[config.mk]
export PLATFORM = ihp-sg13g2
export DESIGN_NAME = axi_rr_arbiter_2x1
export DESIGN_NICKNAME = d
export VERILOG_FILES = /design/src/rtl/axi_rr_arbiter_2x1.sv
export SDC_FILE = /design/constraint.sdc
export NUM_CORES = 1
export LEC_CHECK = 0
export BUFFER_PORTS_ARGS = -buffer_cell sg13g2_buf_2
export CORE_AREA = 17 17 165 168
export DETAILED_ROUTE_END_ITERATION = 8
export DIE_AREA = 0 0 182 185
export HOLD_SLACK_MARGIN = 0.02
export MAX_ROUTING_LAYER = Metal4
export PLACE_DENSITY_LB_ADDON = 0.3
export SYNTH_ARGS = -nofsm -noshare
export SYNTH_HDL_FRONTEND = slang
export SYNTH_SLANG_ARGS = --single-unit
[constraint.sdc]
create_clock -name clk -period 1 [get_ports clk]
set_input_delay 0.15 -clock clk [delete_from_list [all_inputs] [get_ports clk]]
set_output_delay 0.15 -clock clk [all_outputs]
set_load 0.005 [all_outputs]
[src/rtl/axi_rr_arbiter_2x1.sv]
// Two-master to one-slave AXI4 round-robin arbiter.
// The read and write channels are arbitrated independently of each other.
// A grant covers exactly one burst and is held until that burst completes.
// All payload routing is combinational from the registered grant.
// Valid/ready contract: a transfer happens on a channel in any cycle where
// both valid and ready are high. Valids never depend on ready. The arbiter
// only forwards a channel while its FSM is in the state that owns it. Every
// other valid, ready and payload output is driven to zero.
module axi_rr_arbiter_2x1 #(
    parameter int ADDR_WIDTH = 32,
    parameter int DATA_WIDTH = 32
) (
    input  logic                    clk,
    input  logic                    rst_n,
    // master 0
    input  logic                    s0_axi_awvalid,
    input  logic [ADDR_WIDTH-1:0]   s0_axi_awaddr,
    input  logic [7:0]              s0_axi_awlen,
    input  logic [2:0]              s0_axi_awsize,
    input  logic [1:0]              s0_axi_awburst,
    output logic                    s0_axi_awready,
    input  logic                    s0_axi_wvalid,
    input  logic [DATA_WIDTH-1:0]   s0_axi_wdata,
    input  logic [DATA_WIDTH/8-1:0] s0_axi_wstrb,
    input  logic                    s0_axi_wlast,
    output logic                    s0_axi_wready,
    output logic                    s0_axi_bvalid,
    output logic [1:0]              s0_axi_bresp,
    input  logic                    s0_axi_bready,
    input  logic                    s0_axi_arvalid,
    input  logic [ADDR_WIDTH-1:0]   s0_axi_araddr,
    input  logic [7:0]              s0_axi_arlen,
    input  logic [2:0]              s0_axi_arsize,
    input  logic [1:0]              s0_axi_arburst,
    output logic                    s0_axi_arready,
    output logic                    s0_axi_rvalid,
    output logic [DATA_WIDTH-1:0]   s0_axi_rdata,
    output logic [1:0]              s0_axi_rresp,
    output logic                    s0_axi_rlast,
    input  logic                    s0_axi_rready,
    // master 1
    input  logic                    s1_axi_awvalid,
    input  logic [ADDR_WIDTH-1:0]   s1_axi_awaddr,
    input  logic [7:0]              s1_axi_awlen,
    input  logic [2:0]              s1_axi_awsize,
    input  logic [1:0]              s1_axi_awburst,
    output logic                    s1_axi_awready,
    input  logic                    s1_axi_wvalid,
    input  logic [DATA_WIDTH-1:0]   s1_axi_wdata,
    input  logic [DATA_WIDTH/8-1:0] s1_axi_wstrb,
    input  logic                    s1_axi_wlast,
    output logic                    s1_axi_wready,
    output logic                    s1_axi_bvalid,
    output logic [1:0]              s1_axi_bresp,
    input  logic                    s1_axi_bready,
    input  logic                    s1_axi_arvalid,
    input  logic [ADDR_WIDTH-1:0]   s1_axi_araddr,
    input  logic [7:0]              s1_axi_arlen,
    input  logic [2:0]              s1_axi_arsize,
    input  logic [1:0]              s1_axi_arburst,
    output logic                    s1_axi_arready,
    output logic                    s1_axi_rvalid,
    output logic [DATA_WIDTH-1:0]   s1_axi_rdata,
    output logic [1:0]              s1_axi_rresp,
    output logic                    s1_axi_rlast,
    input  logic                    s1_axi_rready,
    // interconnect s00
    output logic                    m_axi_awvalid,
    output logic [ADDR_WIDTH-1:0]   m_axi_awaddr,
    output logic [7:0]              m_axi_awlen,
    output logic [2:0]              m_axi_awsize,
    output logic [1:0]              m_axi_awburst,
    input  logic                    m_axi_awready,
    output logic                    m_axi_wvalid,
    output logic [DATA_WIDTH-1:0]   m_axi_wdata,
    output logic [DATA_WIDTH/8-1:0] m_axi_wstrb,
    output logic                    m_axi_wlast,
    input  logic                    m_axi_wready,
    input  logic                    m_axi_bvalid,
    input  logic [1:0]              m_axi_bresp,
    output logic                    m_axi_bready,
    output logic                    m_axi_arvalid,
    output logic [ADDR_WIDTH-1:0]   m_axi_araddr,
    output logic [7:0]              m_axi_arlen,
    output logic [2:0]              m_axi_arsize,
    output logic [1:0]              m_axi_arburst,
    input  logic                    m_axi_arready,
    input  logic                    m_axi_rvalid,
    input  logic [DATA_WIDTH-1:0]   m_axi_rdata,
    input  logic [1:0]              m_axi_rresp,
    input  logic                    m_axi_rlast,
    output logic                    m_axi_rready,
    // FSM state observation: write 0..3 = IDLE/ADDR/DATA/RESP, read 0..2 = IDLE/ADDR/DATA
    output logic [1:0]              dbg_wstate_o,
    output logic [1:0]              dbg_rstate_o
);

    typedef enum logic [1:0] {W_IDLE, W_ADDR, W_DATA, W_RESP} wstate_e;
    typedef enum logic [1:0] {R_IDLE, R_ADDR, R_DATA} rstate_e;

    wstate_e wstate_q, wstate_d;
    rstate_e rstate_q, rstate_d;
    logic    wgrant_q, wgrant_d, wptr_q, wptr_d;
    logic    rgrant_q, rgrant_d, rptr_q, rptr_d;

    assign dbg_wstate_o = wstate_q;
    assign dbg_rstate_o = rstate_q;

    // State, grant and round-robin pointer registers for both channels
    always_ff @(posedge clk) begin
        if (!rst_n) begin
            wstate_q <= W_IDLE;
            wgrant_q <= 1'b0;
            wptr_q   <= 1'b0;
            rstate_q <= R_IDLE;
            rgrant_q <= 1'b0;
            rptr_q   <= 1'b0;
        end else begin
            wstate_q <= wstate_d;
            wgrant_q <= wgrant_d;
            wptr_q   <= wptr_d;
            rstate_q <= rstate_d;
            rgrant_q <= rgrant_d;
            rptr_q   <= rptr_d;
        end
    end

    // Write next state: arbitrate in idle, then follow AW -> W(last) -> B
    always_comb begin
        wstate_d = wstate_q;
        wgrant_d = wgrant_q;
        wptr_d   = wptr_q;
        case (wstate_q)
            W_IDLE: if (s0_axi_awvalid || s1_axi_awvalid) begin
                wstate_d = W_ADDR;
                wgrant_d = (s0_axi_awvalid && s1_axi_awvalid) ? wptr_q : s1_axi_awvalid;
            end
            W_ADDR: if (m_axi_awvalid && m_axi_awready) wstate_d = W_DATA;
            W_DATA: if (m_axi_wvalid && m_axi_wready && m_axi_wlast) wstate_d = W_RESP;
            W_RESP: if (m_axi_bvalid && m_axi_bready) begin
                wstate_d = W_IDLE;
                // the master just served drops to lower priority
                wptr_d   = ~wgrant_q;
            end
            default: wstate_d = W_IDLE;
        endcase
    end

    // Write outputs: route only the channel owned by the current state
    always_comb begin
        m_axi_awvalid = 1'b0; m_axi_awaddr = '0; m_axi_awlen = '0;
        m_axi_awsize = '0; m_axi_awburst = '0;
        m_axi_wvalid = 1'b0; m_axi_wdata = '0; m_axi_wstrb = '0; m_axi_wlast = 1'b0;
        m_axi_bready = 1'b0;
        s0_axi_awready = 1'b0; s1_axi_awready = 1'b0;
        s0_axi_wready = 1'b0; s1_axi_wready = 1'b0;
        s0_axi_bvalid = 1'b0; s1_axi_bvalid = 1'b0;
        s0_axi_bresp = '0; s1_axi_bresp = '0;
        case (wstate_q)
            W_ADDR: begin
                m_axi_awvalid = wgrant_q ? s1_axi_awvalid : s0_axi_awvalid;
                m_axi_awaddr  = wgrant_q ? s1_axi_awaddr  : s0_axi_awaddr;
                m_axi_awlen   = wgrant_q ? s1_axi_awlen   : s0_axi_awlen;
                m_axi_awsize  = wgrant_q ? s1_axi_awsize  : s0_axi_awsize;
                m_axi_awburst = wgrant_q ? s1_axi_awburst : s0_axi_awburst;
                if (wgrant_q) s1_axi_awready = m_axi_awready;
                else          s0_axi_awready = m_axi_awready;
            end
            W_DATA: begin
                m_axi_wvalid = wgrant_q ? s1_axi_wvalid : s0_axi_wvalid;
                m_axi_wdata  = wgrant_q ? s1_axi_wdata  : s0_axi_wdata;
                m_axi_wstrb  = wgrant_q ? s1_axi_wstrb  : s0_axi_wstrb;
                m_axi_wlast  = wgrant_q ? s1_axi_wlast  : s0_axi_wlast;
                if (wgrant_q) s1_axi_wready = m_axi_wready;
                else          s0_axi_wready = m_axi_wready;
            end
            W_RESP: begin
                m_axi_bready = wgrant_q ? s1_axi_bready : s0_axi_bready;
                if (wgrant_q) begin
                    s1_axi_bvalid = m_axi_bvalid;
                    s1_axi_bresp  = m_axi_bresp;
                end else begin
                    s0_axi_bvalid = m_axi_bvalid;
                    s0_axi_bresp  = m_axi_bresp;
                end
            end
            default: ;
        endcase
    end

    // Read next state: arbitrate in idle, then follow AR -> R(last)
    always_comb begin
        rstate_d = rstate_q;
        rgrant_d = rgrant_q;
        rptr_d   = rptr_q;
        case (rstate_q)
            R_IDLE: if (s0_axi_arvalid || s1_axi_arvalid) begin
                rstate_d = R_ADDR;
                rgrant_d = (s0_axi_arvalid && s1_axi_arvalid) ? rptr_q : s1_axi_arvalid;
            end
            R_ADDR: if (m_axi_arvalid && m_axi_arready) rstate_d = R_DATA;
            R_DATA: if (m_axi_rvalid && m_axi_rready && m_axi_rlast) begin
                rstate_d = R_IDLE;
                rptr_d   = ~rgrant_q;
            end
            default: rstate_d = R_IDLE;
        endcase
    end

    // Read outputs: route only the channel owned by the current state
    always_comb begin
        m_axi_arvalid = 1'b0; m_axi_araddr = '0; m_axi_arlen = '0;
        m_axi_arsize = '0; m_axi_arburst = '0;
        m_axi_rready = 1'b0;
        s0_axi_arready = 1'b0; s1_axi_arready = 1'b0;
        s0_axi_rvalid = 1'b0; s0_axi_rdata = '0; s0_axi_rresp = '0; s0_axi_rlast = 1'b0;
        s1_axi_rvalid = 1'b0; s1_axi_rdata = '0; s1_axi_rresp = '0; s1_axi_rlast = 1'b0;
        case (rstate_q)
            R_ADDR: begin
                m_axi_arvalid = rgrant_q ? s1_axi_arvalid : s0_axi_arvalid;
                m_axi_araddr  = rgrant_q ? s1_axi_araddr  : s0_axi_araddr;
                m_axi_arlen   = rgrant_q ? s1_axi_arlen   : s0_axi_arlen;
                m_axi_arsize  = rgrant_q ? s1_axi_arsize  : s0_axi_arsize;
                m_axi_arburst = rgrant_q ? s1_axi_arburst : s0_axi_arburst;
                if (rgrant_q) s1_axi_arready = m_axi_arready;
                else          s0_axi_arready = m_axi_arready;
            end
            R_DATA: begin
                m_axi_rready = rgrant_q ? s1_axi_rready : s0_axi_rready;
                if (rgrant_q) begin
                    s1_axi_rvalid = m_axi_rvalid; s1_axi_rdata = m_axi_rdata;
                    s1_axi_rresp  = m_axi_rresp;  s1_axi_rlast = m_axi_rlast;
                end else begin
                    s0_axi_rvalid = m_axi_rvalid; s0_axi_rdata = m_axi_rdata;
                    s0_axi_rresp  = m_axi_rresp;  s0_axi_rlast = m_axi_rlast;
                end
            end
            default: ;
        endcase
    end

endmodule
Yosys cells after proc, flatten, opt, wreduce, memory -nomap -nowiden
Index checks and enable logic that the tools add are counted.
{"block": "op_classes", "n_eq_ne": 12, "mux": 79, "bitwise_logic": 2, "reduce_logical": 19}
{"cell": "$mux 32", "n": 10}
{"cell": "$mux 1", "n": 38}
{"cell": "$mux 2", "n": 19}
{"cell": "$mux 8", "n": 4}
{"cell": "$ne 2x2->1 const B", "n": 7}
{"cell": "$mux 3", "n": 4}
{"cell": "$logic_and 1x1->1", "n": 9}
{"cell": "$mux 4", "n": 2}
{"cell": "$pmux 2 s4", "n": 1}
{"cell": "$reduce_and 2->1", "n": 4}
{"cell": "$eq 2x2->1 const B", "n": 3}
{"cell": "$pmux 2 s3", "n": 1}
{"cell": "$eq 2x1->1 const B", "n": 2}
{"cell": "$logic_not 2->1", "n": 2}
{"cell": "$reduce_and 4->1", "n": 1}
{"cell": "$reduce_and 3->1", "n": 1}
{"cell": "$logic_or 1x1->1", "n": 2}
{"cell": "$not 1->1", "n": 2}
{"block": "totals", "reg_bits": 8, "output_inout_bits": 220}

Longest topological paths before layout
Gate-level depths: netlist of run 1.
{"block": "logic_depth", "depth_word": 6, "depth_mapped": 6, "ltp_nobuf": 3}

Least setup slack after synthesis of run 1
OpenSTA, ideal clock, no wires.
{"block": "synth_timing", "path_kind": "register to output", "startpoint": "register rstate_q[0], in the netlist dbg_rstate_o[0]", "endpoint": "output port s0_axi_rdata[10]", "arrival_time_ps": 708, "t_required_ps": 850, "setup_slack_ps": 142, "stages_incl_launch_ff": 7, "n_path_buf": 3, "path_cell_list": "dfrbpq_1 > buf_8 > nand2b_2 > nor2_2 > buf_8 > buf_16 > and2_1"}
{"block": "synth_via", "elab_chain_cells": 2}
{"item": "from (decl)", "line_no": "102", "source": "rstate_e rstate_q, rstate_d;"}
{"item": "from (signal assigned)", "line_no": "122", "source": "rstate_q <= rstate_d;"}
{"item": "$eq 2x2->1", "line_no": "218", "source": "case (rstate_q)"}
{"item": "$mux 32", "line_no": "218"}
{"item": "to (decl)", "line_no": "37", "source": "output logic [DATA_WIDTH-1:0] s0_axi_rdata,"}
No other way between the ends.

Final worst setup path of run 1
{"block": "layout_timing", "startpoint": "register wgrant_q", "endpoint": "output port m_axi_wdata[13]"}
{"block": "layout_via", "elab_chain_cells": 2}
{"item": "from (decl)", "line_no": "103", "source": "logic wgrant_q, wgrant_d, wptr_q, wptr_d;"}
{"item": "from (signal assigned)", "line_no": "120", "source": "wgrant_q <= wgrant_d;"}
{"item": "$mux 32", "line_no": "171", "source": "m_axi_wdata = wgrant_q ? s1_axi_wdata : s0_axi_wdata;"}
{"item": "$mux 32", "line_no": "159", "source": "case (wstate_q)"}
{"item": "to (decl)", "line_no": "75", "source": "output logic [DATA_WIDTH-1:0] m_axi_wdata,"}
No other way between the ends.

==> results by group, run 1 <==
Run status
  • Status: finished, violations left
  • Failing checks: setup timing

Worst setup path
  • Worst endpoint required time: ~0.85 ns
  • Max stage delay on crit path: between 0.2 and 0.3 ns
  • R2R cell count: 5
  • Worst flop-to-flop path endpoint: wptr_q
  • Worst r2r src: dbg_wstate_o[1]
  • Arr. time, crit path: 0.91 ns
  • Critical path peak fanout: 7
  • Crit path launch type: flop
  • Flop2flop setup slack: around 0.05 ns
  • Kind of critical path: reg -> out
  • Max stage delay cell, worst path: dfrbpq_2
  • CP Cell Sequence: buf_8, buf_4, nand2_1, a21oi_2, buf_2
  • Worst setup EP type: output port

Global route
  • Metal4 usage: 0
  • Global-route wire length before repair: 43,500 um
  • Vias in the first global route: between 5,000 and 6,000
  • GRT Max-Usage Layer: Metal2
  • Largest net degree at the start of global routing: 9
  • Number of antenna violations at the first check in global routing: 0
  • Metal3 Use GR: 0.208
  • GRT Total Usage: 0.161
  • GR Overflow Total: 0
  • Metal2 Usage GRT: 0.258

Clock tree
  • Clock net sink count: 8
  • CTS tree: built
  • Clock transition at the registers of the reported paths: 0.02 ns
  • H-tree Lvls: 1
  • Clock Path Buffers: 2
  • Clock root cell: buf_8
  • Clock insertion delay at the later pin of the skew report: 0.12 ns
  • CTS Buf Count: 3
  • Quantity of hold-fixing buffers added after cts: 0

Die
  • Ports: roughly 530
  • Initial Utilization: 0.265
  • Die area: approximately 0.034 sq mm
  • Tap Cells: 0
  • Row count: 39
  • Core area: 0.0217 sq mm
  • Die width: about 180 um
  • Height of the die: about 190 um

Timing
  • Final setup fails: 70
  • Period utilization: 1.06
  • Final worst slack: -0.0553 ns
  • RSZ-0062 raised after global routing: yes
  • Setup TNS: -0.554 ns
  • Max_slew headroom: 0.938
  • Fin. max-slew vios: 0
  • Final Hold Vio Count: 0
  • Fmax: 0.948 GHz
  • Minimum clock period: about 1.1 ns
  • Clock skew: approximately 0.0008 ns
  • Slew @ Worst Pin: approximately 0.16 ns
  • Max-fanout violation count: 0

Finish
  • Share of layout cells above drive strength 1: 0.665
  • Most common cell after layout, fill and taps aside: buf_2
  • Most frequent cells in the layout: buf_2, nand2_1, a21oi_2
  • P&R area growth vs syn: 131%
  • Final Net Count: ~1,500
  • Final core occ: 0.612
  • Final instance count without filler cells: 1,199
  • Antenna Cells: 0
  • Final non-filler cell area: 0.0133 sq mm

Detailed routing
  • DRC marker count from the first detailed-route iteration: 550
  • Drt drc: 0
  • ANT nets after route: 0
  • Routed wire length per instance: 29.2 um
  • WL final: 35,000 um
  • First-pass DRT Iterations: 5
  • Vias per cell: about 5
  • Vias: 6,167

Synthesis
  • Library cells used by synthesis: 27
  • Yosys warns: 1
  • Seq/Total Area, Yosys: 0.0682
  • Mapped Cells: 599
  • Syn Std Cell Area: between 0.005 and 0.006 sq mm
  • Synth Register Bits: 8
  • Avg Cell Area, Syn: 9.60 sq um

Hold path
  • Min-delay worst type: in -> reg
  • Hold path startpoint: rst_n
  • Worst hold stages: 3
  • Hold-critical path endpoint: dbg_wstate_o[0]

Power
  • VDD IR max: 4340 uV
  • Total power: 3.00 mW
  • P_leak: 686 nW
  • PD cells: 226 mW/mm^2

Flow run
  • Max-cap violations: 0

Placement
  • GP Congestion: 0.820
  • Placed inst area: 0.0108 sq mm
  • IO Port Bufs: 527
  • Hpwl dp: 28,200 um
  • DP Cell Count: 1,176
sequential cells by signal, indices dropped and copies added (netlist names):
name and cells:
wgrant_q 1, wptr_q 1, rgrant_q 1, dbg_rstate_o 2, rptr_q 1, dbg_wstate_o 2
critical path, delay by kind of cell (launching register included):
family          cells  cell delay [ns]
buf+inv             3             0.35
flops               1             0.25
simple gates        1             0.10
compound gates      1             0.09
synthesized netlist by cell type (all sizes together):
| master | number | area share |
|---|---|---|
| a21o | 5 | 0.011 |
| a21oi | 133 | 0.21 |
| a221oi | 2 | 0.0050 |
| and2 | 83 | 0.13 |
| and3 | 8 | 0.018 |
| buf | 55 | 0.15 |
| dfrbpq | 8 | 0.068 |
| inv | 7 | 0.0073 |
| mux2 | 5 | 0.016 |
| nand2 | 259 | 0.33 |
| nand2b | 7 | 0.013 |
| nand3 | 4 | 0.0063 |
| nand4 | 1 | 0.0019 |
| nor2 | 12 | 0.016 |
| nor2b | 4 | 0.0063 |
| nor3 | 2 | 0.0032 |
| nor4 | 2 | 0.0038 |
| o21ai | 1 | 0.0016 |
| tiehi | 1 | 0.0013 |
timing repair:
item | 4_1_cts | 5_1_grt
gates resized for setup | 78 | 250
endpoints found under the hold margin | 0 | 0
setup endpoints to repair | 196 | 207
pin swaps | 37 | 32
setup buffers | 17 | 7
report_power, final:
part	switching (mW)	total, mW	internal [mW]
Combinational	0.954	2.21	1.26
Clock	0.0973	0.318	0.220
Sequential	0.0126	0.471	0.459
Total	1.06	3.00	1.94
stage by stage:
step                hold WS, ns  setup slack, ns
CTS                       0.209          -0.0458
floorplan                 0.240            0.142
finish                    0.216          -0.0553
detailed placement        0.316           0.0103
global placement          0.309           0.0345
global route              0.218           -0.102
how the worst max path moves through the flow:
stage | startpoint | endpoint | slack, ns | cells after the start
2_1_floorplan | dbg_rstate_o[0] | s0_axi_rdata[10] | 0.14 | 6
3_3_place_gp | rgrant_q | s1_axi_rdata[18] | 0.03 | 6
3_5_place_dp | dbg_rstate_o[0] | s0_axi_rdata[23] | 0.01 | 5
4_1_cts | dbg_rstate_o[0] | s0_axi_rdata[20] | -0.05 | 6
5_1_grt | dbg_rstate_o[0] | m_axi_arburst[1] | -0.10 | 7
6_report | wgrant_q | m_axi_wdata[13] | -0.06 | 5
final cells by class:
type / instances / area (sq um)
inverters: 7 / 61.7
repair buffers: 645 / 7530
multi-input cells: 528 / 5180
flip-flops and latches: 8 / 399
fillers: 1145 / 8420
clock buffers: 3 / 70.8
tie cells: 8 / 58.1
per-layer routing:
metal	wire length [um]	vias up
Metal5	0	-
Metal4	1150	0
Metal2	16700	2834
Metal1	-	3125
Metal3	17100	208
cell families after synthesis:
family,count (synthesis),synth area share
AND/OR/NAND/NOR,382,0.526
AO/OA/AOI/OAI,141,0.228
buffers and inverters,62,0.161
flip-flops,8,0.0682
multiplexers,5,0.0161
other,1,0.00126
(Power assumes the default switching activity.)
==> run 2, diff against run 1 <==
--- a/config.mk
+++ b/config.mk
@@ -5,10 +5,14 @@
 export SDC_FILE = /design/constraint.sdc
 export NUM_CORES = 1
 export LEC_CHECK = 0
+export ABC_AREA = 1
 export BUFFER_PORTS_ARGS = -buffer_cell sg13g2_buf_2
-export CORE_AREA = 17 17 165 168
+export CELL_PAD_IN_SITES_DETAIL_PLACEMENT = 0
+export CELL_PAD_IN_SITES_GLOBAL_PLACEMENT = 1
+export CORE_MARGIN = 17
+export CORE_UTILIZATION = 19
+export CTS_CLUSTER_DIAMETER = 50
 export DETAILED_ROUTE_END_ITERATION = 8
-export DIE_AREA = 0 0 182 185
 export HOLD_SLACK_MARGIN = 0.02
 export MAX_ROUTING_LAYER = Metal4
 export PLACE_DENSITY_LB_ADDON = 0.3
==> results by group, run 2 <==
Run status
  • Status: finished, violations left (unchanged)
  • Failing checks: setup timing (unchanged)

Power
  • PD cells: 322 mW/mm^2 (was 226 mW/mm^2)
  • Clock power frac: 0.068 (was 0.106)
  • P_leak: 1010 nW (was 686 nW)
  • Part of the power in registers: 0.113 (was 0.157)
  • Sw Ratio: 0.378 (was 0.355)
  • Int Power: 2.86 mW (was 1.94 mW)
  • Comb power frac: 0.820 (was 0.737)
  • Total power: 4.60 mW (was 3.00 mW)
  • Switching power: 1.74 mW (was 1.06 mW)
  • VDD IR max: 35,300 uV (was 4340 uV)

Synthesis
  • Synth Register Bits: 8 (unchanged)
  • Syn Std Cell Area: 0.00548 sq mm (was 0.00575 sq mm)
  • Seq/Total Area, Yosys: 0.0715 (was 0.0682)
  • Synth Flop Type: dfrbpq_1 (unchanged)
  • Top-count cell post-synth: nand2_1 (unchanged)
  • Yosys warns: 1 (unchanged)
  • Mapped Cells: 649 (was 599)
  • Post-synthesis mux area share: 0 (was 0.0161)
  • Top cell type's share of synthesized area: 0.275 (was 0.327)
  • Ranking of synthesized cells by area: nand2_1, a21oi_1, nor2_1 (was nand2_1, a21oi_1, and2_1)
  • Synth area leader: nand2_1 (unchanged)
  • Post-synthesis compound-gate area fraction: 0.304 (was 0.228)
  • Library cells used by synthesis: 23 (was 27)
  • Simple-gate portion of the synthesized area: 0.424 (was 0.526)
  • Largest family of logic cells by synthesized area: simple AND/OR/NAND/NOR gates (unchanged)
  • Avg Cell Area, Syn: 8.45 sq um (was 9.60 sq um)
  • Area share of xor/xnor cells in the synthesized design: 0 (unchanged)
  • Post-synth top cells: nand2_1, a21oi_1, inv_1, nor2_1, o21ai_1 (was nand2_1, a21oi_1, and2_1, buf_4, buf_2)

Clock tree
  • CTS Buf Count: 3 (unchanged)
  • Quantity of hold-fixing buffers added after cts: 0 (unchanged)
  • Clock transition at the registers of the reported paths: 0.02 ns (about the same)
  • Clock root cell: buf_8 (unchanged)
  • CTS tree: built (unchanged)
  • Clock insertion delay at the later pin of the skew report: 0.12 ns (about the same)
  • H-tree Lvls: 1 (unchanged)
  • Clock Path Buffers: 2 (unchanged)
  • Clock net sink count: 8 (unchanged)

Die
  • Row count: 44 (was 39)
  • Initial Utilization: 0.195 (was 0.265)
  • Die area: 0.0416 sq mm (was 0.0337 sq mm)
  • Tap Cells: 0 (unchanged)
  • Die width: 204 um (was 182 um)
  • Core area: 0.0282 sq mm (was 0.0217 sq mm)
  • Ports: 528 (unchanged)
  • Height of the die: 204 um (was 185 um)

Timing
  • Clock skew: 0.000105 ns (was 0.000802 ns)
  • Slew @ Worst Pin: 0.143 ns (was 0.156 ns)
  • Setup TNS: -5.31 ns (was -0.554 ns)
  • Max_slew headroom: 0.943 (was 0.938)
  • Fin. max-slew vios: 0 (unchanged)
  • Final worst slack: -0.101 ns (was -0.0553 ns)
  • Fmax: 0.908 GHz (was 0.948 GHz)
  • Max-fanout violation count: 0 (unchanged)
  • Minimum clock period: 1.10 ns (was 1.06 ns)
  • Final setup fails: 111 (was 70)
  • Final Hold Vio Count: 0 (unchanged)
  • Period utilization: 1.10 (was 1.06)
  • Hold slack: 0.216 ns (about the same)
  • RSZ-0062 raised after global routing: yes (unchanged)

Placement
  • DP Cell Count: 1,233 (was 1,176)
  • Placed inst area: 0.0108 sq mm (about the same)
  • Post-Place Worst Slack: 0.0137 ns (was 0.0103 ns)
  • GP Congestion: 0.818 (was 0.820)
  • IO Port Bufs: 527 (unchanged)
  • Hpwl dp: 29,000 um (was 28,200 um)

Hold path
  • Hold path startpoint: rst_n (unchanged)
  • Worst hold stages: 3 (unchanged)
  • Min-delay worst type: in -> reg (unchanged)
  • Hold-critical path endpoint: wptr_q (was dbg_wstate_o[0])

Worst setup path
  • Worst r2r src: dbg_rstate_o[0] (was dbg_wstate_o[1])
  • Kind of critical path: reg -> out (unchanged)
  • Crit path launch type: flop (unchanged)
  • Worst endpoint required time: 0.85 ns (about the same)
  • R2R cell count: 10 (was 5)
  • Flop2flop setup slack: -0.05 ns (was 0.05 ns)
  • Critical path peak fanout: 6 (was 7)
  • Worst setup EP type: output port (unchanged)
  • Arr. time, crit path: 0.95 ns (was 0.91 ns)
  • Worst flop-to-flop path endpoint: dbg_rstate_o[1] (was wptr_q)

Finish
  • Final non-filler cell area: 0.0143 sq mm (was 0.0133 sq mm)
  • Fillers: 1,759 (was 1,145)
  • Antenna Cells: 0 (unchanged)
  • P&R area growth vs syn: 160% (was 131%)
  • Most common cell after layout, fill and taps aside: buf_2 (unchanged)
  • Final Net Count: 1,587 (was 1,509)
  • Share of layout cells above drive strength 1: 0.703 (was 0.665)
  • Most frequent cells in the layout: buf_2, nand2_1, a21oi_2 (unchanged)
  • Final core occ: 0.506 (was 0.612)
  • Final instance count without filler cells: 1,277 (was 1,199)

Detailed routing
  • Routed wire length per instance: 27.6 um (was 29.2 um)
  • Drt drc: 0 (unchanged)
  • Vias per cell: 4.95 (was 5.14)
  • First-pass DRT Iterations: 4 (was 5)
  • WL final: 35,200 um (was 35,000 um)
  • Vias: 6,323 (was 6,167)
  • ANT nets after route: 0 (unchanged)
  • DRC marker count from the first detailed-route iteration: 314 (was 550)

Flow run
  • Max-cap violations: 0 (unchanged)

Global route
  • Global-route wire length before repair: 45,600 um (was 43,500 um)
  • Largest net degree at the start of global routing: 9 (unchanged)
  • GR Overflow Total: 0 (unchanged)
  • Number of antenna violations at the first check in global routing: 0 (unchanged)
  • GRT Total Usage: 0.135 (was 0.161)
  • Vias in the first global route: 6,018 (was 5,827)
## run 2: power by group through the flow
stage | registers, mW | clock network [mW] | logic [mW]
2_1_floorplan | 0.502 | 0 | 0.984
3_3_place_gp | 0.503 | 0 | 2.36
3_5_place_dp | 0.503 | 0 | 2.35
4_1_cts | 0.513 | 0.315 | 2.90
5_1_grt | 0.520 | 0.333 | 4.02
6_report | 0.518 | 0.312 | 3.77
## run 2: worst max path at each step
stage / start / endpoint / slack, ns / depth (start not counted)
6_report: dbg_rstate_o[0] / s1_axi_rdata[7] / -0.10 / 7
5_1_grt: dbg_rstate_o[0] / s1_axi_rdata[7] / -0.16 / 7
4_1_cts: dbg_wstate_o[1] / s0_axi_wready / -0.08 / 6
3_5_place_dp: rgrant_q / m_axi_araddr[1] / 0.01 / 5
3_3_place_gp: rgrant_q / m_axi_araddr[2] / 0.01 / 5
2_1_floorplan: dbg_wstate_o[0] / m_axi_wdata[10] / 0.17 / 6
## run 2: worst max-delay path, stage by stage, from the launching register on
cell and delay [ns]:
dfrbpq_2 0.20, nor2_2 0.10, buf_1 0.10, nand2_2 0.08
buf_8 0.12, buf_16 0.08, nor2_2 0.06, buf_2 0.09
## run 2: layout make-up
cell class              count  area (sq um)  area share
inverters                  93           559      0.0392
flip-flops and latches      8           403      0.0282
tie cells                   8          58.1     0.00407
clock buffers               3          70.8     0.00496
multi-input cells         494          5060       0.355
repair buffers            671          8110       0.569
## run 2: timing repair
item / CTS / global route
pin swaps: 9 / 21
endpoints found under the hold margin: 0 / 0
endpoints found under the setup margin: 193 / 214
setup buffers: 25 / 20
gates resized for setup: 166 / 288
## run 2: kinds of logic after synthesis
logic type | Yosys count
flops | 8
other cells | 1
compound gates | 182
simple gates | 312
buf+inv | 146
## run 2: metal layers
| layer | vias up | routed length, um | GRT usage |
|---|---|---|---|
| Metal5 | - | 0 | - |
| Metal4 | 0 | 1150 | 0.000855 |
| Metal3 | 155 | 16100 | 0.168 |
| Metal2 | 2884 | 17900 | 0.229 |
| Metal1 | 3284 | - | - |
==> run 3, diff against run 2 <==
--- a/config.mk
+++ b/config.mk
@@ -8,9 +8,9 @@
 export ABC_AREA = 1
 export BUFFER_PORTS_ARGS = -buffer_cell sg13g2_buf_2
 export CELL_PAD_IN_SITES_DETAIL_PLACEMENT = 0
-export CELL_PAD_IN_SITES_GLOBAL_PLACEMENT = 1
+export CELL_PAD_IN_SITES_GLOBAL_PLACEMENT = 2
 export CORE_MARGIN = 17
-export CORE_UTILIZATION = 19
+export CORE_UTILIZATION = 13
 export CTS_CLUSTER_DIAMETER = 50
 export DETAILED_ROUTE_END_ITERATION = 8
 export HOLD_SLACK_MARGIN = 0.02
==> results by group, run 3 (synthesized netlist as in run 2, its figures left out) <==
Clock tree
  • Clock transition at the registers of the reported paths: 0.02 ns (about the same)
  • Quantity of hold-fixing buffers added after cts: 0 (unchanged)
  • CTS tree: built (unchanged)
  • H-tree Lvls: 1 (unchanged)
  • Clock net sink count: 8 (unchanged)
  • Clock insertion delay at the later pin of the skew report: 0.12 ns (about the same)
  • CTS Buf Count: 3 (unchanged)
  • Clock root cell: buf_8 (unchanged)
  • Clock Path Buffers: 2 (unchanged)

Timing
  • Setup TNS: -2.89 ns (was -5.31 ns)
  • Max-fanout violation count: 0 (unchanged)
  • Clock skew: 0.000141 ns (was 0.000105 ns)
  • Minimum clock period: 1.09 ns (was 1.10 ns)
  • Final worst slack: -0.0937 ns (was -0.101 ns)
  • Final setup fails: 91 (was 111)
  • Slew @ Worst Pin: 0.155 ns (was 0.143 ns)
  • Max_slew headroom: 0.938 (was 0.943)
  • Period utilization: 1.09 (was 1.10)
  • RSZ-0062 raised after global routing: yes (unchanged)
  • Fmax: 0.914 GHz (was 0.908 GHz)
  • Fin. max-slew vios: 0 (unchanged)
  • Final Hold Vio Count: 0 (unchanged)

Worst setup path
  • CP startpoint: dbg_wstate_o[1] (was dbg_rstate_o[0])
  • Critical path peak fanout: 6 (unchanged)
  • Kind of critical path: reg -> out (unchanged)
  • Worst r2r src: dbg_wstate_o[1] (was dbg_rstate_o[0])
  • Worst flop-to-flop path endpoint: dbg_wstate_o[0] (was dbg_rstate_o[1])
  • Worst endpoint required time: 0.85 ns (about the same)
  • Arr. time, crit path: 0.94 ns (was 0.95 ns)
  • R2R cell count: 9 (was 10)
  • Worst setup EP type: output port (unchanged)
  • Flop2flop setup slack: -0.01 ns (was -0.05 ns)
  • Crit path launch type: flop (unchanged)

Global route
  • GR Overflow Total: 0 (unchanged)
  • Global-route wire length before repair: 48,500 um (was 45,600 um)
  • Number of antenna violations at the first check in global routing: 0 (unchanged)
  • Vias in the first global route: 6,198 (was 6,018)
  • Largest net degree at the start of global routing: 9 (unchanged)
  • GRT Total Usage: 0.105 (was 0.135)

Finish
  • Register area: 399 sq um (was 403 sq um)
  • Share of layout cells above drive strength 1: 0.655 (was 0.703)
  • Final instance count without filler cells: 1,262 (was 1,277)
  • Most frequent cells in the layout: buf_2, nand2_1, inv_1 (was buf_2, nand2_1, a21oi_2)
  • Final Net Count: 1,572 (was 1,587)
  • Fillers: 2,941 (was 1,759)
  • P&R area growth vs syn: 144% (was 160%)
  • Antenna Cells: 0 (unchanged)
  • Most common cell after layout, fill and taps aside: buf_2 (unchanged)
  • Multi-input gate area in the final layout: 0.00482 sq mm (was 0.00506 sq mm)

Die
  • Ports: 528 (unchanged)
  • Row count: 53 (was 44)
  • Core area: 0.0411 sq mm (was 0.0282 sq mm)
  • Height of the die: 239 um (was 204 um)
  • Initial Utilization: 0.134 (was 0.195)
  • Tap Cells: 0 (unchanged)
  • Die width: 239 um (was 204 um)
  • Die area: 0.0573 sq mm (was 0.0416 sq mm)

Placement
  • DP Cell Count: 1,228 (was 1,233)
  • GP Congestion: 0.776 (was 0.818)
  • Post-Place Worst Slack: -0.00481 ns (was 0.0137 ns)
  • IO Port Bufs: 527 (unchanged)
  • Hpwl dp: 30,800 um (was 29,000 um)

Hold path
  • Hold-critical path endpoint: rptr_q (was wptr_q)
  • Hold path startpoint: rst_n (unchanged)
  • Min-delay worst type: in -> reg (unchanged)
  • Worst hold stages: 3 (unchanged)

Detailed routing
  • ANT nets after route: 0 (unchanged)
  • Vias: 5,878 (was 6,323)
  • First-pass DRT Iterations: 6 (was 4)
  • Drt drc: 0 (unchanged)
  • WL final: 35,000 um (was 35,200 um)
  • DRC marker count from the first detailed-route iteration: 241 (was 314)
  • Routed wire length per instance: 27.7 um (was 27.6 um)
  • Vias per cell: 4.66 (was 4.95)

Power
  • Total power: 4.21 mW (was 4.60 mW)
  • PD cells: 314 mW/mm^2 (was 322 mW/mm^2)
  • VDD IR max: 10,500 uV (was 35,300 uV)
  • P_leak: 1830 nW (was 1010 nW)

Run status
  • Status: finished, violations left (unchanged)
  • Failing checks: setup timing (unchanged)

Flow run
  • Max-cap violations: 0 (unchanged)
[run 3: metal layers]
layer,wire [um],track usage,vias to the layer above
Metal1,-,-,3247
Metal4,456,0,0
Metal2,17100,0.169,2565
Metal3,17400,0.136,66
Metal5,0,-,-
[run 3: power breakdown]
group	switching [mW]	total (mW)	internal [mW]
clock network	0.0867	0.308	0.220
logic	1.51	3.40	1.89
registers	0.0224	0.506	0.484
total	1.62	4.21	2.59
[run 3: through the flow]
stage                util  hold WS [ns]  cell area, sq um
floorplan               -         0.236              5540
global placement    0.264         0.284             10800
detailed placement  0.264         0.305             10800
CTS                 0.302         0.223             12400
global route        0.326         0.229             13400
finish              0.326         0.220             13400
[run 3: what timing repair did]
action | 4_1_cts | 5_1_grt
pin swaps | 7 | 20
setup buffers | 17 | 15
setup endpoints to repair | 205 | 214
resized for setup | 214 | 127
[run 3: worst max-delay path: stages, from the launching register on]
cell and delay [ns]:
dfrbpq_1 0.19, inv_2 0.04, nor2_2 0.14, buf_8 0.14, buf_8 0.08, o21ai_1 0.04
a21oi_1 0.09, buf_2 0.10
[run 3: worst max-delay path by stage]
stage	end	depth (start not counted)	slack, ns
after global placement	dbg_wstate_o[0]	8	0.01
after detailed placement	dbg_wstate_o[0]	8	-0.005
after CTS	m_axi_wdata[21]	7	-0.11
after global routing	m_axi_wdata[5]	7	-0.18
final	m_axi_wdata[25]	7	-0.09
after floorplan	m_axi_wdata[10]	6	0.17
[run 3: final cells by class]
| type | instances | area share |
|---|---|---|
| timing repair buffer | 656 | 0.560 |
| multi-input combinational | 494 | 0.360 |
| inverter | 93 | 0.0408 |
| sequential | 8 | 0.0298 |
| clock buffer | 3 | 0.00528 |
| tie | 8 | 0.00433 |
